### config.mk
export PLATFORM = ihp-sg13g2
export DESIGN_NAME = vend_credit_ctrl
export DESIGN_NICKNAME = d
export VERILOG_FILES = /design/src/rtl/vend_credit_ctrl.sv
export SDC_FILE = /design/constraint.sdc
export NUM_CORES = 1
export LEC_CHECK = 0
export BUFFER_PORTS_ARGS = -buffer_cell sg13g2_buf_2
export CORE_MARGIN = 18
export CORE_UTILIZATION = 39
export CTS_BUF_LIST = sg13g2_buf_2
export CTS_CLUSTER_SIZE = 7
export DETAILED_ROUTE_END_ITERATION = 7
export PLACE_DENSITY_LB_ADDON = 0.1
export SLEW_MARGIN = 10
export SYNTH_ARGS = -nofsm -noshare
export SYNTH_HDL_FRONTEND = slang
export SYNTH_SLANG_ARGS = --single-unit
### constraint.sdc
create_clock -name clk -period 1.2 [get_ports clk]
set_clock_uncertainty 0.1 [all_clocks]
set_input_delay 0 -clock clk [delete_from_list [all_inputs] [get_ports clk]]
set_output_delay 0 -clock clk [all_outputs]
set_load 0.005 [all_outputs]
### src/rtl/vend_credit_ctrl.sv
// Credit-accounting controller for the vending machine: accumulates coin credit,
// dispenses when credit covers PRICE, then pays back change one unit per cycle.
module vend_credit_ctrl #(
  parameter int unsigned PRICE = 15
) (
  input  logic       clk,
  input  logic       reset,
  input  logic       coin1,
  input  logic       coin5,
  input  logic       coin10,
  input  logic       buy,
  input  logic       cancel,
  output logic [4:0] credit,
  output logic [4:0] change,
  output logic       disp_sel,
  output logic       dispense,
  output logic       ret_unit,
  output logic       coin_reject,
  output logic       no_funds
);

  localparam logic [4:0] PRICE_C = PRICE[4:0];

  typedef enum logic [1:0] {IDLE, COLLECT, VEND, RETURN} state_t;

  state_t     state;
  logic       one_coin;
  logic       any_coin;
  logic       coin_ok;
  logic       funds_ok;
  logic [4:0] coin_val;
  logic [5:0] coin_sum;

  always_comb begin
    one_coin = 1'b0;
    coin_val = 5'd0;
    case ({coin10, coin5, coin1})
      3'b001:  begin one_coin = 1'b1; coin_val = 5'd1;  end
      3'b010:  begin one_coin = 1'b1; coin_val = 5'd5;  end
      3'b100:  begin one_coin = 1'b1; coin_val = 5'd10; end
      default: begin one_coin = 1'b0; coin_val = 5'd0;  end
    endcase
    any_coin = coin1 | coin5 | coin10;
    // Bit 5 of the 6-bit sum flags a credit that would exceed 31.
    coin_sum = {1'b0, credit} + {1'b0, coin_val};
    coin_ok  = one_coin & ~coin_sum[5];
    funds_ok = (credit >= PRICE_C);
  end

  always_ff @(posedge clk or posedge reset) begin
    if (reset) begin
      state       <= IDLE;
      credit      <= '0;
      change      <= '0;
      disp_sel    <= 1'b0;
      dispense    <= 1'b0;
      ret_unit    <= 1'b0;
      coin_reject <= 1'b0;
      no_funds    <= 1'b0;
    end else begin
      // NOTE: pulses default here and are overridden below; with non-blocking
      // assignments the last write in this block is the one that lands.
      dispense    <= 1'b0;
      ret_unit    <= 1'b0;
      no_funds    <= 1'b0;
      coin_reject <= any_coin;
      case (state)
        IDLE: begin
          no_funds <= buy;
          if (coin_ok) begin
            credit      <= coin_sum[4:0];
            coin_reject <= 1'b0;
            state       <= COLLECT;
          end
        end
        COLLECT: begin
          if (cancel) begin
            // Credit is never zero here, so the first unit is paid right away.
            change   <= credit - 5'd1;
            credit   <= '0;
            ret_unit <= 1'b1;
            disp_sel <= 1'b1;
            state    <= RETURN;
          end else if (buy && funds_ok) begin
            change   <= credit - PRICE_C;
            credit   <= '0;
            dispense <= 1'b1;
            disp_sel <= 1'b1;
            state    <= VEND;
          end else begin
            no_funds <= buy;
            if (coin_ok) begin
              credit      <= coin_sum[4:0];
              coin_reject <= 1'b0;
            end
          end
        end
        VEND, RETURN: begin
          if (change != 5'd0) begin
            change   <= change - 5'd1;
            ret_unit <= 1'b1;
            state    <= RETURN;
          end else begin
            disp_sel <= 1'b0;
            state    <= IDLE;
          end
        end
        default: state <= IDLE;
      endcase
    end
  end

endmodule

# ---- After elaboration in Yosys (flattened, before gate mapping)
# Cells that the tools add are included.
dict set report classes {
  n_shift 0
  n_reduce_logical 10
  muxes 32
  multipliers 0
  order_cmp 1
  add_sub_neg 4
  div 0
  bitwise_logic 4
  eq_ne 10
}
# op count
set op_table {}
lappend op_table {{$mux W5} 6}
lappend op_table {{$pmux W5 S2} 2}
lappend op_table {{$mux W1} 14}
lappend op_table {{$pmux W4 S3} 1}
lappend op_table {{$sub A5 B1 Y5 const B} 2}
lappend op_table {{$mux W2} 4}
lappend op_table {{$pmux W1 S2} 4}
lappend op_table {{$add A5 B5 Y6} 1}
lappend op_table {{$ne A2 B2 Y1 const B} 3}
lappend op_table {{$pmux W2 S3} 1}
lappend op_table {{$reduce_and A3 Y1} 2}
lappend op_table {{$ge A5 B4 Y1 const B} 1}
lappend op_table {{$reduce_bool A5 Y1} 1}
lappend op_table {{$sub A5 B4 Y5 const B} 1}
lappend op_table {{$eq A2 B2 Y1 const B} 2}
lappend op_table {{$reduce_bool A2 Y1} 2}
lappend op_table {{$eq A3 B1 Y1 const B} 1}
lappend op_table {{$eq A3 B2 Y1 const B} 1}
lappend op_table {{$eq A3 B3 Y1 const B} 1}
lappend op_table {{$ne A3 B3 Y1 const B} 1}
lappend op_table {{$reduce_or A3 Y1} 1}
lappend op_table {{$eq A2 B1 Y1 const B} 1}
lappend op_table {{$logic_not A2 Y1} 1}
lappend op_table {{$or A1 B1 Y1} 2}
lappend op_table {{5 further kinds} 5}
dict set report word_totals {
  rom_bits 0
  mem_bits_rw 0
  latchBits 0
  register_bits 17
  n_memories 0
  word_cells 69
}

# ---- Depth between registers and ports, before layout
# Gate-level depths: netlist of the first run.
dict set report logic_depth {
  ltp_word 9
  depth_mapped 7
}

# ---- Least setup slack after synthesis of the first run
# Ideal clock, no wire load.
dict set report synth_timing {
  path_kind {flip-flop to flip-flop}
  start {register credit[2]}
  end {register coin_reject}
  required_ns 0.961
  path_slack_ns -0.042
  arrival_time_ns 1.003
  path_buffers 1
  stages_incl_launch_ff 7
  cell_sequence {dfrbpq_1 -> buf_8 -> nand3b_1 -> a21o_1 -> a221oi_1 -> nor4_1 -> nor4_1}
}
dict set report synth_via {
  elab_chain_cells 7
}
# element line_no
set synth_lines {}
lappend synth_lines {{start: declaration} 13} ;# output logic [4:0] credit,
lappend synth_lines {{start signal: assignment} 71} ;# credit <= coin_sum[4:0];
lappend synth_lines {{start signal: assignment} 93} ;# credit <= coin_sum[4:0];
lappend synth_lines {{$add A5 B5 Y6} 45} ;# coin_sum = {1'b0, credit} + {1'b0, coin_val};
lappend synth_lines {{$not A1 Y1} 46} ;# coin_ok = one_coin & ~coin_sum[5];
lappend synth_lines {{$and A1 B1 Y1} 46}
lappend synth_lines {{$mux W1} {70, 92}}
lappend synth_lines {{$mux W1} 84} ;# end else if (buy && funds_ok) begin
lappend synth_lines {{$mux W1} 77} ;# if (cancel) begin
lappend synth_lines {{$pmux W1 S2 *} 67} ;# case (state)
lappend synth_lines {{end signal: assignment} 66} ;# coin_reject <= any_coin;
lappend synth_lines {{end: declaration} 18} ;# output logic coin_reject,
# Mark *: on every way between the ends. The rest lies on a longest branch, timed or not.
# A chain may end at the register's enable or synchronous reset.

# ---- Final worst setup path of the first run
# Ends and elaborated chain as after synthesis.

==> results of run 1 <==
[critical path, cell delays in order, from the launching register on]
cell      delay (ns)
dfrbpq_2        0.24
nand4_1         0.14
buf_1           0.11
a221oi_1        0.17
buf_4           0.17
nor3_2          0.05
nor4_2          0.15
[Yosys cell counts (all sizes together), types with 3 or more instances]
library cell | n | area (um^2)
a21o | 7 | 88.9
a21oi | 12 | 109
a221oi | 6 | 87.1
a22oi | 5 | 54.2
and2 | 4 | 36.3
buf | 9 | 132
dfrbpq | 17 | 833
inv | 13 | 70.8
nand2 | 9 | 65.3
nand2b | 6 | 54.4
nand3 | 5 | 45.4
nand3b | 5 | 63.5
nor2 | 14 | 102
nor3 | 9 | 81.6
nor4 | 3 | 32.7
o21ai | 14 | 127
xnor2 | 5 | 72.6
[area by class of cell]
class                   count  area, um^2
fillers                   340        2610
multi-input cells         116        1240
flip-flops and latches     17         838
repair buffers             63         557
inverters                  13        72.6
clock buffers               5        45.4
clock inverters             3        16.3
[per-layer routing]
layer	global-route usage, %	vias to the layer above	part of all wire (%)
Metal5	0	-	0.23
Metal4	0.586	3	5.6
Metal3	9.47	44	44
Metal2	14.1	596	50
Metal1	-	686	-
[path summary, 6_finish.rpt]
check | startpoint | end | cells past startpoint
max in group asynchronous | reset | no_funds | 4
min in group asynchronous | reset | ret_unit | 3
setup reg to reg | credit[2] | coin_reject | 6
hold / removal | coin10 | credit[3] | 4
setup / recovery | credit[2] | coin_reject | 6
hold reg to reg | disp_sel | disp_sel | 2
[sequential cells by signal (all words and copies together), names as in the netlist]
register     count
disp_sel         1
no_funds         1
change           5
state            2
credit           5
coin_reject      1
dispense         1
ret_unit         1
[per-stage QoR]
stage	hold slack (ns)	setup WS, ns	std cells
global route	0.0574	-0.121	217
CTS	0.0315	-0.0102	215
finish	0.0531	-0.0535	217
floorplan	-0.00468	-0.00713	155
global placement	0.0909	-0.00274	198
detailed placement	0.0875	-0.0756	198
[power by group]
group          internal [mW]  switching (mW)  total [mW]
Combinational          0.578           0.618        1.20
Sequential              1.11           0.151        1.26
Clock                 0.0903           0.135       0.225
[what timing repair did]
| action | CTS | global route |
|---|---|---|
| hold buffers | 3 | 0 |
| setup buffers | 6 | 2 |
| pin swaps | 4 | 13 |
| endpoints found under the hold margin | 3 | 0 |
| setup endpoints to repair | 6 | 12 |
| gates resized for setup | 2 | 15 |
[cell families after synthesis]
group,Yosys count,share of synthesized area (%)
xor+xnor,7,4.60
mux,2,1.64
simple gates,63,25.8
compound gates,44,21.1
flops,17,37.7
buf+inv,22,9.20
==> metrics.md, run 1 <==
| Metric | Value |
|---|---|
| Fin crit period | approximately 1.3 ns |
| Core area | around 0.0054 mm^2 |
| Relative slew margins | approximately nine tenths |
| Post-Layout Inst Area | between 0.002 and 0.003 mm^2 |
| Initial cell density of the core | between 40% and 50% |
| Top Ports | 22 |
| Number of max-slew violations in the final report | 0 |
| Ant diodes | 0 |
| Worst endpoint required time | 1.15 ns |
| Row cnt | 19 |
| Clock sink count | 17 |
| Post-DRT Antenna Nets | 0 |
| Synth Register Bits | 17 |
| TNS Setup | -0.0535 ns |
| Pwr/cell area | slightly below 1000 mW/mm^2 |
| Commonest non-fill, non-tap cell in the layout | buf_2 |
| Nets | around 220 |
| Reg2Reg Setup Slack | -0.05 ns |
| Largest net degree at the start of global routing | 9 |
| Metal4 WL post-DR | approximately 290 um |
| RSZ-0062 raised after global routing | true |
| Crit end category | flop |
| H-tree depth | 2 |
| Number of max-cap violations | 0 |
| Status | complete, but fails checks |
| Syn_nets | around 160 |
| Die H | about 110 um |
| Clock Latency Late Sink | roughly 0.2 ns |
| First-pass GRT wire length | between 8000 and 9000 um |
| Drt first pass iters | 4 |
| Number of synthesis warnings | 1 |
| Worst-path clk slew | 0.05 ns |
| Total die area | ~0.012 mm^2 |
| Area growth syn-to-layout | 25.5% |
| CP arrival | roughly 1.2 ns |
| Routed vias | 1329 |
| Share of post-route cells with drive strength above 1 | ~22% |
| Failing checks | negative setup slack |
| CP max FO | 8 |
| Gr ovfl total | 0 |
| GRT Resource Usage Total | 5.88% |
| Vias in the first global route | approximately 1400 |
| WL/cell | ~24 um |
| Fmax achieved | 798 MHz |
| Initial detailed-routing violation count | 84 |
| Pins over their fanout limit | 0 |
| Mean Syn Cell Area | approximately 14 um^2 |
| Total power | ~2.7 mW |
| Taps Inserted | 0 |
| Crit Path Class | reg2reg |
| Leakage power | 172 nW |
| HPWL after DPL | between 3000 and 4000 um |
| Root buf cell | buf_2 |
| DR vias/cell | ~6 |
| Residual DRC | 0 |
| RePlAce Congestion | approximately 0.47 |
| Die Width | roughly 110 um |
| PnR worst setup slack | -0.0535 ns |
| Endpoints failing setup | 1 |
| Final hold vios | 0 |
| DRT Metal2 WL | around 2600 um |
| Hold WC Path Type | in2reg |
| WL Metal3 | roughly 2200 um |
| Crit start category | flop |
| Prevailing post-synth register cell | dfrbpq_1 |
| Dpl cell area | approximately 0.0025 mm^2 |
| Worst Tran Pin Value | between 0.2 and 0.25 ns |
| Seq/Total Area, Yosys | 37.7% |
| Antenna violations before repair | 0 |
| TritonCTS clock tree | done |
| PortBufs | 21 |
| VDD IR max | 4.31 mV |
| Synth cell types | 28 |
| Synthesized area | 0.00221 mm^2 |
| Fin crit share | 104% |
| Mapped Cells | 155 |
| Clk buf depth | 2 |
| Wirelength, routed | between 5000 and 6000 um |
| Most frequent cells in the layout | buf_2, buf_1, inv_1 |
| Layout Utilization | about half |
| TritonCTS buffer count | 5 |
(Power assumes the default switching activity.)
==> inputs of run 2 (changes only) <==
ABC_AREA = 1   (was not set)
PLACE_DENSITY_LB_ADDON = not set   (was 0.1)
==> run 2 against run 1 <==
  * The run still ends with negative setup slack unresolved
  * Sequential power decreased by 13%
  * Cell count decreased by 6.9%
  * Register-to-register slack about the same
  * Global-route usage is 0.59 points lower
  * First-iteration DRC count decreased by 24%
  * Die area shrank 8.4%
  * Count of clock-buffer cells in the layout unchanged
  * Design area decreased by 8.8%
  * Core utilization up 1.5 points
  * Critical path depth increased by 2
  * Critical path type unchanged
==> metrics.md, run 2 <==
| Metric | Value |
|---|---|
| CP max FO | 6 |
| Synth cell types | 23 |
| HPWL after DPL | between 3000 and 4000 um |
| Post-Layout Inst Area | approximately 0.0025 mm^2 |
| Top Ports | 22 |
| Crit start category | flop |
| Vias in the first global route | between 1000 and 1500 |
| Area contributors post-synth | dfrbpq_1, nand2_1, o21ai_1 |
| Initial detailed-routing violation count | 64 |
| TNS Setup | -0.200 ns |
| Worst endpoint required time | about 1.2 ns |
| Ant diodes | 0 |
| Crit Path Class | reg2reg |
| Total die area | 0.0113 mm^2 |
| TritonCTS clock tree | done |
| Syn_nets | between 100 and 150 |
| Leakage power | between 100 and 150 nW |
| PnR worst setup slack | -0.0573 ns |
| Top Registers | change (5), credit (5), state (2) |
| Dpl ws | -0.0435 ns |
| Hold slack | 0.0267 ns |
| Share of power burned in registers | around half |
| Endpoints failing setup | 9 |
| DRT Metal2 WL | about 2200 um |
| CP bufs+invs | 1 |
| Fmax achieved | between 700 and 800 MHz |
| Most frequent cells in the layout | buf_2, buf_1, nand2_1 |
| WL/cell | 19.7 um |
| Core area | about 0.0048 mm^2 |
| Critical-path cell list | inv_4 -> nor3_2 -> o21ai_1 -> nand2_1 -> a21oi_2 -> nor2_2 -> nor2_2 -> mux2_1 |
| Taps Inserted | 0 |
| Gr ovfl total | 0 |
| Share of post-route cells with drive strength above 1 | between 20 and 30% |
| Worst Tran Pin Value | about 0.19 ns |
| Hold WC Path Type | in2reg |
| Clk buf depth | 2 |
| Fillers | 300 |
| Final non-filler cell total | roughly 200 |
| Internal | between 1.5 and 2 mW |
| Pins over their fanout limit | 0 |
| Synth Register Bits | 17 |
| Routed vias | ~1100 |
| CP peak stage delay | around 0.23 ns |
| Area growth syn-to-layout | 30.5% |
| Pwr/cell area | 874 mW/mm^2 |
| VDD IR max | 8.33 mV |
| WL Metal3 | around 1700 um |
| Number of synthesis warnings | 1 |
| CP arrival | 1.24 ns |
| Status | complete, but fails checks |
| Die H | 106 um |
| RePlAce Congestion | 0.470 |
| Clock Latency Late Sink | between 0.2 and 0.25 ns |
| Metal4 WL post-DR | about 65 um |
| Sw Share | just over 30% |
| Worst-path clk slew | around 0.080 ns |
| Commonest non-fill, non-tap cell in the layout | buf_2 |
| DR vias/cell | 5.36 |
| Drt first pass iters | 4 |
| Critical-path top delay cell | dfrbpq_2 |
| First-pass GRT wire length | ~6400 um |
| Nets | between 200 and 250 |
| Total power | 2.21 mW |
| Most common cell type on the critical path | nor2_2 |
| Row cnt | 18 |
| Critical path's top delay family | simple AND/OR/NAND/NOR gates |
| Synthesized area | slightly below 0.002 mm^2 |
| Sw Pwr | approximately 700 uW |
| Post-DRT Antenna Nets | 0 |
| Largest net degree at the start of global routing | 9 |
| Number of max-cap violations | 0 |
| Commonest cells post-synth | nand2_1, inv_1, dfrbpq_1, o21ai_1, nand3_1 |
| Final hold vios | 0 |
| H-tree depth | 2 |
| Crit end category | flop |
| Die Width | between 100 and 150 um |
| Mapped Cells | around 140 |
| Relative slew margins | a little over 90% |
| Prevailing post-synth register cell | dfrbpq_1 |
| Failing checks | negative setup slack |
| Fin crit period | approximately 1.3 ns |
| Placed cell count | between 150 and 200 |
| Mean Syn Cell Area | between 10 and 15 um^2 |
| Seq/Total Area, Yosys | roughly 43% |
| PortBufs | 21 |
| GRT Resource Usage Total | under 10% |
| TritonCTS buffer count | 5 |
| Layout Utilization | a little over half |
| Count leader, synth | nand2_1 |
| Largest area contributor in the netlist | dfrbpq_1 |
| Root buf cell | buf_2 |
| Initial cell density of the core | approximately two fifths |
| Clock sink count | 17 |
| Comb power frac | roughly two fifths |
| Fin crit share | 105% |
| Number of max-slew violations in the final report | 0 |
| Top cell type's share of synthesized area | 43.0% |
| RSZ-0062 raised after global routing | true |
| Clock network power share | about a tenth |
| Top layer in use | Metal4 |
| Wirelength, routed | 3990 um |
| Dpl cell area | around 0.0023 mm^2 |
| Antenna violations before repair | 0 |
| Residual DRC | 0 |
-- run 2: changes by cell type after synthesis, moves of 4 or more --
cell and change:
nor3_1 -8, a21o_1 -6, inv_1 +5, nor2_1 -9, a221oi_1 -6, nand3_1 +7
nand2_1 +14, nor2_2 +4, nand3b_1 -4, nand2_2 +6
-- run 2: cell families (layout without fill, tap and decap cells) --
logic type,Yosys count,count (layout),share of synthesized area (%)
compound gates,31,31,15.4
xor+xnor,7,7,5.24
buf+inv,23,84,6.93
flops,17,17,43.0
mux,1,1,0.936
simple gates,62,62,28.5
-- run 2: tightest hold or removal path, stage by stage --
cell and delay, ns:
buf_2 0.07, inv_2 0.04, nand2b_2 0.07, inv_1 0.04, a22oi_1 0.07
-- run 2: power by group through the flow --
stage	Combinational, mW	Clock [mW]	Sequential [mW]
after CTS	0.851	0.233	1.10
final	0.879	0.231	1.10
after global routing	0.997	0.267	1.11
after floorplan	0.504	0	1.12
after detailed placement	0.792	0	1.13
after global placement	0.784	0	1.12
-- run 2: area by class of cell --
class	count	area [um^2]	share of cell area, %
multi-input cells	101	998	39.5
flip-flops and latches	17	840	33.2
repair buffers	55	495	19.6
inverters	21	134	5.31
clock buffers	5	45.4	1.79
clock inverters	3	16.3	0.646
-- run 2: routing by layer --
metal   track usage [%]  vias to the layer above
Metal5                0                        -
Metal4                0                        0
Metal3             8.11                       16
Metal2             13.7                      475
Metal1                -                      591
-- run 2: final timing paths --
path                                start          end  slack, ns  cells past startpoint
worst max-delay path            credit[2]    change[1]      -0.06                      8
worst min-delay path                coin1  coin_reject       0.03                      5
worst max register to register  credit[2]    change[1]      -0.06                      8
worst min register to register   disp_sel     disp_sel       0.21                      2
max in group asynchronous           reset     ret_unit       0.38                      4
min in group asynchronous           reset    change[3]       0.37                      3
-- run 2: timing repair --
action / CTS / global route
hold buffers: 4 / 0
setup buffers: 6 / 5
endpoints found under the setup margin: 6 / 13
endpoints found under the hold margin: 7 / 0
pin swaps: 6 / 8
gates resized for setup: 0 / 7
==> inputs of run 3 (changes only) <==
ABC_AREA = not set   (was 1)
==> run 3 against run 2 <==
  * The run still ends with negative setup slack unresolved
  * Critical path depth is 1 lower
  * Worst setup slack lost 0.077 ns
  * Flip-flop and latch count stayed put
  * Cell count is 16% higher
==> metrics.md, run 3 (synthesis results as in run 1) <==
| Metric | Value |
|---|---|
| Critical-path top delay cell | dfrbpq_2 |
| Top Registers | change (5), credit (5), state (2) |
| Most frequent cells in the layout | buf_1, buf_2, inv_1 |
| Taps Inserted | 0 |
| CP bufs+invs | 3 |
| Endpoints failing setup | 10 |
| Antenna violations before repair | 0 |
| CP arrival | 1.30 ns |
| Die Width | 111 um |
| Fmax achieved | ~750 MHz |
| Row cnt | 19 |
| Die H | roughly 110 um |
| Clock sink count | 17 |
| WL/cell | about 23 um |
| Routed vias | 1466 |
| Commonest non-fill, non-tap cell in the layout | buf_1 |
| Gr ovfl total | 0 |
| Total die area | 0.0124 mm^2 |
| Vias in the first global route | 1387 |
| PortBufs | 21 |
| Critical-path cell list | nand4_1 -> buf_1 -> a221oi_1 -> buf_2 -> buf_1 -> or3_1 -> a22oi_1 |
| Min-delay src | cancel |
| Clock Latency Late Sink | around 0.20 ns |
| Final hold vios | 0 |
| Most common cell type on the critical path | buf_1 |
| Worst Tran Pin Value | about 0.24 ns |
| Residual DRC | 0 |
| First-pass GRT wire length | just over 8000 um |
| H-tree depth | 2 |
| PnR worst setup slack | -0.135 ns |
| Critical path's top delay family | buffers and inverters |
| Crit Path Class | reg2reg |
| Wirelength, routed | 5430 um |
| Core area | between 0.005 and 0.006 mm^2 |
| Nets | between 200 and 250 |
| Fin crit period | between 1 and 1.5 ns |
| Leakage power | roughly 170 nW |
| RePlAce Congestion | between 0.4 and 0.5 |
| Drt first pass iters | 4 |
| HPWL after DPL | ~4000 um |
| Pins over their fanout limit | 0 |
| Crit start category | flop |
| Share of post-route cells with drive strength above 1 | approximately a fifth |
| Hold WC Path Type | in2reg |
| R2R Path Start | credit[2] |
| Root buf cell | buf_2 |
| GRT Resource Usage Total | 6.07% |
| Placed cell count | between 200 and 250 |
| Total power | 2.84 mW |
| Dpl ws | -0.128 ns |
| TritonCTS buffer count | 5 |
| Ant diodes | 0 |
| Failing checks | negative setup slack |
| CP max FO | 7 |
| VDD IR max | between 7 and 8 mV |
| TNS Setup | -0.839 ns |
| Number of max-slew violations in the final report | 0 |
| Post-DRT Antenna Nets | 0 |
| Pwr/cell area | around 1000 mW/mm^2 |
| Hold slack | around 0.032 ns |
| CP peak stage delay | about 0.21 ns |
| Initial detailed-routing violation count | 110 |
| Initial cell density of the core | 41.1% |
| Largest net degree at the start of global routing | 9 |
| RSZ-0062 raised after global routing | true |
| DR vias/cell | 6.26 |
| Relative slew margins | between 90% and 100% |
| Number of max-cap violations | 0 |
| Status | complete, but fails checks |
| Crit end category | flop |
| Top Ports | 22 |
| Fin crit share | 111% |
| Final non-filler cell total | roughly 230 |
| Worst-path clk slew | about 0.06 ns |
| Clk buf depth | 2 |
| Worst endpoint required time | between 1 and 1.5 ns |
| Area growth syn-to-layout | 31.8% |
| TritonCTS clock tree | done |
| Critical Path Source | credit[2] |
run 3: timing repair:
item                                    CTS  global route
setup buffers                            14             9
endpoints found under the setup margin   11            14
hold buffers                              3             0
resized for setup                         7            12
hold endpoints to repair                  3             0
pin swaps                                 8             8
run 3: worst reg2reg max path: stages (launching register included):
cell	delay (ns)
dfrbpq_2	0.21
nand4_1	0.17
buf_1	0.12
a221oi_1	0.17
buf_2	0.18
buf_1	0.10
or3_1	0.08
a22oi_1	0.08
run 3: stage by stage:
stage	cell area, um^2	util [%]
after floorplan	2220	-
after global placement	2540	47.3
after detailed placement	2540	47.3
after CTS	2800	52.0
after global routing	2910	54.1
final	2910	54.1
run 3: power breakdown:
| group | switching (mW) | internal [mW] |
|---|---|---|
| sequential | 0.117 | 1.10 |
| combinational | 0.713 | 0.683 |
| clock | 0.133 | 0.0902 |
| total | 0.964 | 1.88 |
run 3: final timing paths:
check	to	slack, ns	cells past startpoint
max	credit[0]	-0.13	7
min	ret_unit	0.03	3
max reg2reg	credit[0]	-0.13	7
min reg2reg	disp_sel	0.22	2
max in group asynchronous	change[2]	0.39	4
min in group asynchronous	ret_unit	0.31	3
run 3: layout make-up:
cell class                 instances  area, um^2
clock inverter                     3        16.3
fill                             325        2470
sequential                        17         838
multi-input combinational        116        1230
timing repair buffer              80         709
clock buffer                       5        45.4
inverter                          13        70.8
run 3: routing by layer:
metal   up-vias  routed length, um  global-route usage [%]
Metal1      719                  -                       -
Metal2      663               2780                    15.9
Metal3       78               2200                    8.94
Metal4        6                411                   0.390
Metal5        -                 35                       0
